$ cat src/rtl/vector_unpack_pkg.sv
// Shared vector-machine definitions: word geometry, unpack state encoding,
// and the lane-slice helper used wherever a packed word is split into lanes.
package vector_unpack_pkg;

    localparam int VEC_WIDTH = 24;
    localparam int VEC_LANE  = 8;

    // Widest packed word the slice helper can address.
    localparam int SLICE_MAX = 256;

    typedef enum logic {
        IDLE = 1'b0,
        SEND = 1'b1
    } unpack_state_t;

    // Returns lane `idx` of `word` in the low `lane` bits; upper bits are zero-padded.
    function automatic logic [SLICE_MAX-1:0] lane_slice(
        input logic [SLICE_MAX-1:0] word,
        input int unsigned          idx,
        input int unsigned          lane
    );
        logic [SLICE_MAX-1:0] mask;
        mask = ~({SLICE_MAX{1'b1}} << lane);
        return (word >> (idx * lane)) & mask;
    endfunction

endpackage

$ cat src/rtl/vector_unpack.sv
// Splits one packed vector word into LANES scalar elements, lane 0 first,
// over a valid/ready stream; a new word may load on the final handshake.
module vector_unpack
    import vector_unpack_pkg::*;
#(
    parameter int WIDTH = VEC_WIDTH,
    parameter int LANE  = VEC_LANE,
    parameter int LANES = WIDTH / LANE,
    parameter int IDXW  = (LANES > 1) ? $clog2(LANES) : 1
) (
    input  logic             clk,
    input  logic             reset,
    input  logic             load,
    input  logic [WIDTH-1:0] data_in,
    output logic             busy,
    output logic             load_drop,
    output logic [LANE-1:0]  elem_out,
    output logic             elem_valid,
    input  logic             elem_ready,
    output logic [IDXW-1:0]  elem_idx,
    output logic             elem_last
);

    localparam int              NSLOT    = 1 << IDXW;
    localparam logic [IDXW-1:0] LAST_IDX = IDXW'(LANES - 1);

    unpack_state_t    state_reg;
    logic [WIDTH-1:0] word_reg;

    // Lane table sized to the full index range so every index value is legal;
    // slots beyond LANES-1 read as zero and are never selected.
    logic [LANE-1:0] lane_tbl [NSLOT];

    generate
        for (genvar gi = 0; gi < NSLOT; gi++) begin : g_lane
            logic [SLICE_MAX-1:0] slice;
            assign slice       = lane_slice(SLICE_MAX'(word_reg), gi, LANE);
            assign lane_tbl[gi] = slice[LANE-1:0];
        end
    endgenerate

    logic            fire;
    logic            final_fire;
    logic            load_ok;
    logic [IDXW-1:0] idx_next;

    assign fire       = elem_valid && elem_ready;
    assign final_fire = fire && elem_last;
    assign load_ok    = load && ((state_reg == IDLE) || final_fire);
    assign idx_next   = elem_idx + 1'b1;

    always_ff @(posedge clk or posedge reset) begin
        if (reset) begin
            state_reg  <= IDLE;
            word_reg   <= '0;
            busy       <= 1'b0;
            load_drop  <= 1'b0;
            elem_out   <= '0;
            elem_valid <= 1'b0;
            elem_idx   <= '0;
            elem_last  <= 1'b0;
        end else begin
            load_drop <= load && !load_ok;
            if (load_ok) begin
                state_reg  <= SEND;
                word_reg   <= data_in;
                busy       <= 1'b1;
                elem_out   <= data_in[LANE-1:0];
                elem_valid <= 1'b1;
                elem_idx   <= '0;
                elem_last  <= (LANES == 1);
            end else if (final_fire) begin
                state_reg  <= IDLE;
                busy       <= 1'b0;
                elem_valid <= 1'b0;
                elem_last  <= 1'b0;
            end else if (fire) begin
                elem_idx  <= idx_next;
                elem_out  <= lane_tbl[idx_next];
                elem_last <= (idx_next == LAST_IDX);
            end
        end
    end

endmodule

$ cat config.mk
export PLATFORM = ihp-sg13g2
export DESIGN_NAME = vector_unpack
export DESIGN_NICKNAME = d
export VERILOG_FILES = /design/src/rtl/vector_unpack_pkg.sv /design/src/rtl/vector_unpack.sv
export SDC_FILE = /design/constraint.sdc
export NUM_CORES = 1
export LEC_CHECK = 0
export BUFFER_PORTS_ARGS = -buffer_cell sg13g2_buf_4
export CORE_MARGIN = 18
export CORE_UTILIZATION = 49
export CTS_CLUSTER_DIAMETER = 30
export DETAILED_ROUTE_END_ITERATION = 8
export PLACE_DENSITY_LB_ADDON = 0.15
export RECOVER_POWER = 50
export REMOVE_ABC_BUFFERS = 1
export SYNTH_ARGS = -nofsm -noshare
export SYNTH_HDL_FRONTEND = slang
export SYNTH_SLANG_ARGS = --single-unit
$ cat constraint.sdc
create_clock -name clk -period 1.4 [get_ports clk]
set_input_delay 0.35 -clock clk [delete_from_list [all_inputs] [get_ports clk]]
set_output_delay 0.35 -clock clk [all_outputs]
set_load 0.01 [all_outputs]
$ cat ihp-sg13g2_excerpts/config.mk
# Some lines of ihp-sg13g2/config.mk
# A value set with ?= is a default, which the design's own settings replace.
export DONT_USE_CELLS += \
sg13g2_lgcp_1 \
sg13g2_sighold \
sg13g2_slgcp_1 \
sg13g2_dfrbp_2
export IO_PLACER_V ?= Metal2
export IO_PLACER_H ?= Metal3
export CORE_MARGIN ?= 17.5
export PLACE_DENSITY ?= 0.65
export MIN_ROUTING_LAYER    ?= Metal2
export MAX_ROUTING_LAYER    ?= Metal5
$ cat ihp-sg13g2_excerpts/tech.lef
# Some lines of ihp-sg13g2/lef/sg13g2_tech.lef
LAYER Metal1
  TYPE ROUTING ;
  DIRECTION HORIZONTAL ;
  PITCH 0.42 ;
  WIDTH 0.16 ;
END Metal1
LAYER Metal2
  TYPE ROUTING ;
  DIRECTION VERTICAL ;
  PITCH 0.48 ;
  WIDTH 0.20 ;
END Metal2
LAYER Metal3
  TYPE ROUTING ;
  DIRECTION HORIZONTAL ;
  PITCH 0.42 ;
  WIDTH 0.20 ;
END Metal3
LAYER Metal4
  TYPE ROUTING ;
  DIRECTION VERTICAL ;
  PITCH 0.48 ;
  WIDTH 0.20 ;
END Metal4
LAYER Metal5
  TYPE ROUTING ;
  DIRECTION HORIZONTAL ;
  PITCH 0.42 ;
  WIDTH 0.20 ;
END Metal5
# Some lines of ihp-sg13g2/lef/sg13g2_stdcell.lef
SITE CoreSite
  CLASS CORE ;
  SIZE 0.48 BY 3.78 ;
END CoreSite
$ cat ihp-sg13g2_excerpts/setRC.tcl
# Some lines of ihp-sg13g2/setRC.tcl
# Resistance in kohm and capacitance in pF, per um of wire. Final timing uses extracted values instead.
set_layer_rc -layer Metal2 -resistance 2.53519E-03 -capacitance 1.69121E-04
set_layer_rc -layer Metal3 -resistance 1.54329E-03 -capacitance 1.82832E-04
set_layer_rc -layer Metal4 -resistance 6.31424E-04 -capacitance 1.66454E-04
set_layer_rc -layer Metal5 -resistance 6.84051E-04 -capacitance 8.57431E-05
set_wire_rc -signal -resistance 2.07259E-03 -capacitance 1.73072E-04
set_wire_rc -clock -resistance 2.48603E-03 -capacitance 1.44812E-04
$ cat ihp-sg13g2_excerpts/cells.lib
/* An excerpt, not the whole library; the values are those that the flow read. It holds, for a
   selection of cell families, the type with the most instances after synthesis. It also covers part
   of the worst setup path after synthesis. Delay tables are given for some arcs of that path, cut
   to the rows and columns near its slews and loads. The other tables are samples, cut to their
   first index points. Other cells, attributes and tables are omitted. */
/* ihp-sg13g2/lib/sg13g2_stdcell_typ_1p20V_25C.lib */
library (sg13g2_stdcell_typ_1p20V_25C) {
  delay_model : table_lookup;
  capacitive_load_unit (1,pf);
  leakage_power_unit : "1pW";
  time_unit : "1ns";
  voltage_unit : "1V";
  nom_temperature : 25;
  nom_voltage : 1.2;
  operating_conditions (sg13g2_stdcell_typ_1p20V_25C) {
    process : 1;
    temperature : 25;
    voltage : 1.2;
  }
  lu_table_template (TIMING_DELAY_7x7ds1) {
    variable_1 : input_net_transition;
    variable_2 : total_output_net_capacitance;
  }
  power_lut_template (passive_POWER_7x1ds1) {
    variable_1 : input_transition_time;
  }
  cell (sg13g2_a22oi_1) {
    area : 10.8486;
    cell_leakage_power : 138.865;
    pin (Y) {
      direction : "output";
      function : "!((A1*A2)+(B1*B2))";
    }
    pin (A1) {
      direction : "input";
      capacitance : 0.00310361;
      rise_capacitance : 0.00308057;
      fall_capacitance : 0.00312665;
    }
    pin (A2) {
      direction : "input";
      capacitance : 0.00309569;
      rise_capacitance : 0.00314706;
      fall_capacitance : 0.00304433;
    }
    pin (B1) {
      direction : "input";
      capacitance : 0.00303787;
      rise_capacitance : 0.00317505;
      fall_capacitance : 0.0029007;
    }
    pin (B2) {
      direction : "input";
      capacitance : 0.00301539;
      rise_capacitance : 0.00307879;
      fall_capacitance : 0.002952;
    }
  }
  cell (sg13g2_buf_8) {
    area : 23.5872;
    pin (X) {
      direction : "output";
      function : "A";
      timing () {
        related_pin : "A";
        timing_sense : positive_unate;
        timing_type : combinational;
        cell_fall (TIMING_DELAY_7x7ds1) {
          index_1 ("0.0186, 0.0966");
          index_2 ("0.001, 0.1872");
          values ( \
            "0.0630408, 0.128584", \
            "0.100198, 0.166951" \
          );
        }
      }
    }
    pin (A) {
      direction : "input";
      capacitance : 0.00856578;
      rise_capacitance : 0.00870885;
      fall_capacitance : 0.00842272;
    }
  }
  cell (sg13g2_dfrbpq_1) {
    area : 48.9888;
    cell_leakage_power : 510.516;
    pin (Q) {
      direction : "output";
      function : "IQ";
    }
    pin (CLK) {
      direction : "input";
      capacitance : 0.00276968;
      rise_capacitance : 0.00296935;
      fall_capacitance : 0.00253673;
      internal_power () {
        rise_power (passive_POWER_7x1ds1) {
          index_1 ("0.0186, 0.0966");
          values ( \
            "0.0110468, 0.0106605" \
          );
        }
      }
    }
    pin (D) {
      direction : "input";
      capacitance : 0.00141962;
      rise_capacitance : 0.00140953;
      fall_capacitance : 0.00142972;
    }
    pin (RESET_B) {
      direction : "input";
      capacitance : 0.00508666;
      rise_capacitance : 0.00509659;
      fall_capacitance : 0.00507838;
    }
    ff (IQ,IQN) {
      clear : "RESET_B'";
      clocked_on : "CLK";
      next_state : "D";
    }
  }
  cell (sg13g2_mux2_1) {
    area : 18.144;
    cell_leakage_power : 246.339;
    pin (X) {
      direction : "output";
      function : "(!S*A0)+(S*A1)";
    }
    pin (A0) {
      direction : "input";
      capacitance : 0.00278055;
      rise_capacitance : 0.00282301;
      fall_capacitance : 0.00273808;
    }
    pin (A1) {
      direction : "input";
      capacitance : 0.00288461;
      rise_capacitance : 0.0029269;
      fall_capacitance : 0.00284232;
    }
    pin (S) {
      direction : "input";
      capacitance : 0.00505031;
      rise_capacitance : 0.00509659;
      fall_capacitance : 0.00500403;
    }
  }
  cell (sg13g2_nand2b_2) {
    area : 14.5152;
    pin (Y) {
      direction : "output";
      function : "!(!A_N*B)";
      timing () {
        related_pin : "B";
        timing_sense : negative_unate;
        timing_type : combinational;
        cell_fall (TIMING_DELAY_7x7ds1) {
          index_1 ("0.0186, 0.0966");
          index_2 ("0.001, 0.0468");
          values ( \
            "0.0274965, 0.129096", \
            "0.0485484, 0.170376" \
          );
        }
      }
    }
    pin (A_N) {
      direction : "input";
      capacitance : 0.00219968;
      rise_capacitance : 0.00223209;
      fall_capacitance : 0.00216728;
    }
    pin (B) {
      direction : "input";
      capacitance : 0.00561566;
      rise_capacitance : 0.00570838;
      fall_capacitance : 0.00552294;
    }
  }
  cell (sg13g2_nor2_1) {
    area : 7.2576;
    cell_leakage_power : 82.9235;
    pin (Y) {
      direction : "output";
      function : "!(A+B)";
    }
    pin (A) {
      direction : "input";
      capacitance : 0.00304068;
      rise_capacitance : 0.00301218;
      fall_capacitance : 0.00306918;
    }
    pin (B) {
      direction : "input";
      capacitance : 0.00291906;
      rise_capacitance : 0.00299277;
      fall_capacitance : 0.00284534;
    }
  }
  cell (sg13g2_nor4_2) {
    area : 21.7728;
    pin (Y) {
      direction : "output";
      function : "!(A+B+C+D)";
      timing () {
        related_pin : "A";
        timing_sense : negative_unate;
        timing_type : combinational;
        cell_rise (TIMING_DELAY_7x7ds1) {
          index_1 ("0.0186, 0.0966");
          index_2 ("0.001, 0.0468, 0.078");
          values ( \
            "0.111204, 0.386114, 0.570494", \
            "0.13666, 0.41212, 0.597162" \
          );
        }
      }
    }
    pin (A) {
      direction : "input";
      capacitance : 0.00575888;
      rise_capacitance : 0.00569235;
      fall_capacitance : 0.0058254;
    }
    pin (B) {
      direction : "input";
      capacitance : 0.00571716;
      rise_capacitance : 0.00569981;
      fall_capacitance : 0.0057345;
    }
    pin (C) {
      direction : "input";
      capacitance : 0.00567206;
      rise_capacitance : 0.00570015;
      fall_capacitance : 0.00564397;
    }
    pin (D) {
      direction : "input";
      capacitance : 0.00553397;
      rise_capacitance : 0.00571868;
      fall_capacitance : 0.00534926;
    }
  }
  cell (sg13g2_o21ai_1) {
    area : 9.072;
    cell_leakage_power : 126.64;
    pin (Y) {
      direction : "output";
      function : "!((A1+A2)*B1)";
    }
    pin (A1) {
      direction : "input";
      capacitance : 0.00337155;
      rise_capacitance : 0.00346418;
      fall_capacitance : 0.00327892;
    }
    pin (A2) {
      direction : "input";
      capacitance : 0.0033406;
      rise_capacitance : 0.00352754;
      fall_capacitance : 0.00315366;
    }
    pin (B1) {
      direction : "input";
      capacitance : 0.00320963;
      rise_capacitance : 0.00329962;
      fall_capacitance : 0.00311964;
    }
  }
  cell (sg13g2_or2_1) {
    area : 9.072;
    pin (X) {
      direction : "output";
      function : "(A+B)";
      timing () {
        related_pin : "A";
        timing_sense : positive_unate;
        timing_type : combinational;
        cell_rise (TIMING_DELAY_7x7ds1) {
          index_1 ("0.0186, 0.0966");
          index_2 ("0.001, 0.0234");
          values ( \
            "0.0563667, 0.122341", \
            "0.0935304, 0.160028" \
          );
        }
      }
      timing () {
        related_pin : "B";
        timing_sense : positive_unate;
        timing_type : combinational;
        cell_fall (TIMING_DELAY_7x7ds1) {
          index_1 ("0.0186, 0.0966, 0.174");
          index_2 ("0.001, 0.0234");
          values ( \
            "0.0860163, 0.150795", \
            "0.117977, 0.183621", \
            "0.140645, 0.207804" \
          );
        }
      }
    }
    pin (A) {
      direction : "input";
      capacitance : 0.00246875;
      rise_capacitance : 0.0024593;
      fall_capacitance : 0.00247819;
    }
    pin (B) {
      direction : "input";
      capacitance : 0.00229712;
      rise_capacitance : 0.00234896;
      fall_capacitance : 0.00224527;
    }
  }
}
## Use of the excerpt's cells after synthesis

Cells by type:

| cell type | count | area of all instances (µm²) |
|---|---|---|
| dfrbpq_1 | 37 | 1812.6 |
| mux2_1 | 26 | 471.7 |
| o21ai_1 | 20 | 181.4 |
| nor2_1 | 15 | 108.9 |
| a22oi_1 | 10 | 108.5 |
| or2_1 | 10 | 90.7 |
| nor4_2 | 7 | 152.4 |
| buf_8 | 4 | 94.3 |
| nand2b_2 | 1 | 14.5 |
| types not in the excerpt (13) | 41 | 370.1 |
| all cells | 171 | 3405.3 |

## Cell delays on the worst setup path before layout

No wires, ideal clock.

- Path type: input port to flip-flop
- Input arrival: 0.3500 ns

Arcs:

| cell type | arc | edges | slew at the input (ns) | load capacitance (pF) | cell delay (ns) |
|---|---|---|---|---|---|
| nand2b_2 | B to Y | rise to fall | 0.0000 | 0.0084 | 0.0382 |
| buf_8 | A to X | fall to fall | 0.0416 | 0.0304 | 0.0844 |
| or2_1 | B to X | fall to fall | 0.0276 | 0.0084 | 0.1112 |
| buf_8 | A to X | fall to fall | 0.0439 | 0.0436 | 0.0902 |
| nor4_2 | A to Y | fall to rise | 0.0325 | 0.0025 | 0.1245 |
| or2_1 | A to X | rise to rise | 0.0872 | 0.0014 | 0.0903 |

- Arrival: 0.8887 ns
- Required time: 1.2845 ns
- Setup slack: 0.3958 ns

==> summary.md <==
| Metric | Value |
|---|---|
| Status | finished clean |
| Fmax | 0.8664 GHz |
| Die Span Y | 119.4 um |
| Core area | 6592 sq um |
| Terminus of the critical flop-to-flop path | word_reg[13] |
| Tcrit/Tclk final | 0.8244 |
| HPWL Detailed | 4914 um |
| Hold Path Origin | data_in[8] |
| Antenna-violating nets left | 0 |
| WL Metal4 | 169 um |
| Mux cell area share after synthesis | 0.1385 |
| Critical path required time | 1050 ps |
| # fillers | 326 |
| Setup CP Type | reg2out |
| Avg Synthesized Cell Area | 19.92 sq um |
| R2R Setup Slk | 310 ps |
| DRC viols | 0 |
| Peak VDD IR | 0.006586 V |
| Cells on Worst Hold Path | 2 |
| Max cap viols | 0 |
| Lkg Pwr | 183.1 nW |
| Synthesis Warnings | 1 |
| Synth unique cells | 22 |
| Final worst slack | 245.8 ps |
| FP Rows | 21 |
| Vias in the first global route | 1,503 |
| Final Critical Period | 1154 ps |
| Slew @ Worst Pin | 285.8 ps |
| Reg2reg path depth | 6 |
| Share of layout cells above drive strength 1 | 0.2393 |
| Design area | 4130 sq um |
| IO Pins | 42 |
| Slew margin rel. | 0.8860 |
| H-tree depth | 3 |
| Wire length per cell | 26.88 um |
| CP endpoint kind | output pin |
| Clock Skew | 5.945 ps |
| N_diodes | 0 |
| Synth Cell Area | 3406 sq um |
| Largest register FFs | 24 |
| Worst r2r src | busy |
| Gr ovfl total | 0 |
| IO Port Bufs | 41 |
| Post-synth top area share | 0.5323 |
| Fin. Hold Viols | 0 |
| Total Routed Length | 6290 um |
| Critical path cell sequence | buf_1, buf_4 |
| CTS Root Cell | buf_4 |
| Complex-gate fraction of the synthesized area | 0.1118 |
| Max Root-Sink Buffers | 2 |
| CP peak stage delay | 270 ps |
| Num CTS Buffers | 9 |
| Drt first pass iters | 4 |
| Placed Cells | 222 |
| Register area share after synthesis | 0.5323 |
| Max-fanout violation count | 0 |
| Top-count cell post-synth | dfrbpq_1 |
| Crit path launch type | flip-flop |
| CTS tree | done |
| Slew Limit Fails | 0 |
| Worst Path Max Fanout | 8 |
| First-pass GRT wire length | 9914 um |
| Worst path slowest cell | dfrbpq_1 |
| Simple-Gate Fraction of Synth Area | 0.1577 |
| DIE AREA | 14,250 sq um |
| DIE WIDTH | 119.4 um |
| CTS Hold Bufs | 0 |
| Total track usage | 0.06595 |
| Via/cell ratio | 6.158 |
| Power Total | 4.011 mW |
| Clk sinks | 37 |
| Synth cell count leaders | 37 x dfrbpq_1, 26 x mux2_1, 20 x o21ai_1 |
| Tap cells | 0 |
| Yosys top cell by area | dfrbpq_1 |
| Setup WS pre-CTS | 169.0 ps |
| Combinational family with the most area after synthesis | simple AND/OR/NAND/NOR gates |
| Synth Flop Type | dfrbpq_1 |
| Unrepaired setup endpoints after global routing | no |
| Yosys reg bits | 37 |
| Nets@finish | 261 |
| Wl on Metal2 | 3402 um |
| Setup-failing EPs final | 0 |
| 1st-iter DRT viols | 77 |
| Initial Util | 0.5167 |
| XOR/XNOR share of the synthesized area | 0 |
| Worst-path clk slew | 40 ps |
| Synthesized instance count | 171 |
| Final core utilization | 0.6265 |
| Post-CTS Setup Bufs | 0 |
| Placer Congestion | 0.5033 |
| Non-filler cells in the finished layout | 234 |
| Largest net degree at the start of global routing | 9 |
| Placed cell areas | 3990 sq um |
| DR WL Metal3 | 2710 um |
| Hold WC Path Type | in2reg |
| Crit path DAT | 800 ps |
| Hold Path Sink | word_reg[8] |
| Clock latency on the worst-skew pair | 230 ps |
| Via count | 1,441 |
| Largest cells by area after synthesis | dfrbpq_1 53%, mux2_1 14%, o21ai_1 5.3%, nor4_2 4.5%, nor2_1 3.2% |
| Area grow syn2layout | 21.26% |
| Post_cts resized | 0 |
| Pwr dens | 971.3 nW/um^2 |
| Initial antenna violation count | 0 |
-- cells by family after synthesis --
kind of cell	Yosys count
AO/OA/AOI/OAI	40
buffers and inverters	17
flip-flops	37
multiplexers	26
AND/OR/NAND/NOR	51
-- per-stage QoR --
step / hold slack (ps) / setup TNS [ps]
after floorplan: 298.9 / -5996
after global placement: 308.4 / 0
after detailed placement: 310.4 / 0
after CTS: 301.8 / 0
after global routing: 286.2 / 0
final: 311.5 / 0
-- worst max-delay path by stage --
stage / start / to / depth (start not counted)
floorplan: busy / word_reg[0] / 4
global placement: elem_ready / word_reg[20] / 6
detailed placement: elem_ready / word_reg[4] / 6
CTS: elem_idx[0] / elem_idx[0] / 2
global route: elem_idx[0] / elem_idx[0] / 2
finish: elem_idx[0] / elem_idx[0] / 2
-- worst max-delay path: cells and delay by family (launching register included) --
family	cells	cell delay (ps)
flops	1	270
buf+inv	2	310
-- cell usage in the layout (no fill, tap or decap) --
cell and instances:
nor2b_2 1, nand2b_1 10, dfrbpq_1 37, nand3_1 1
nor2_1 15, or3_1 1, a21oi_1 10, or2_1 10
o21ai_1 20, nand2b_2 1, mux2_1 26, and2_1 1
nand2_1 2, nor4_2 7, a22oi_1 10, buf_1 20
inv_1 8, nand3b_1 1, nor2b_1 1, dlygate4sd2_1 5
buf_4 44, buf_2 3
-- metal layers --
metal / vias up / share of wire / track usage
Metal1: 758 / - / -
Metal2: 646 / 0.54 / 0.1727
Metal3: 35 / 0.43 / 0.09987
Metal4: 2 / 0.027 / 0
Metal5: - / 0.0013 / 0
-- area by class of cell --
cell class / count / area (sq um) / share of cell area
clock buffer: 9 / 130.6 / 0.03163
clock inverter: 3 / 16.33 / 0.003954
inverter: 5 / 27.22 / 0.006591
multi-input combinational: 117 / 1390 / 0.3366
sequential: 37 / 1813 / 0.4389
timing repair buffer: 63 / 753.0 / 0.1823
-- where the power goes --
| group | switching (mW) | internal, mW |
|---|---|---|
| Combinational | 0.539 | 0.668 |
| Clock | 0.238 | 0.242 |
| Sequential | 0.208 | 2.12 |
No activity file was read; power rests on OpenSTA's default activity.
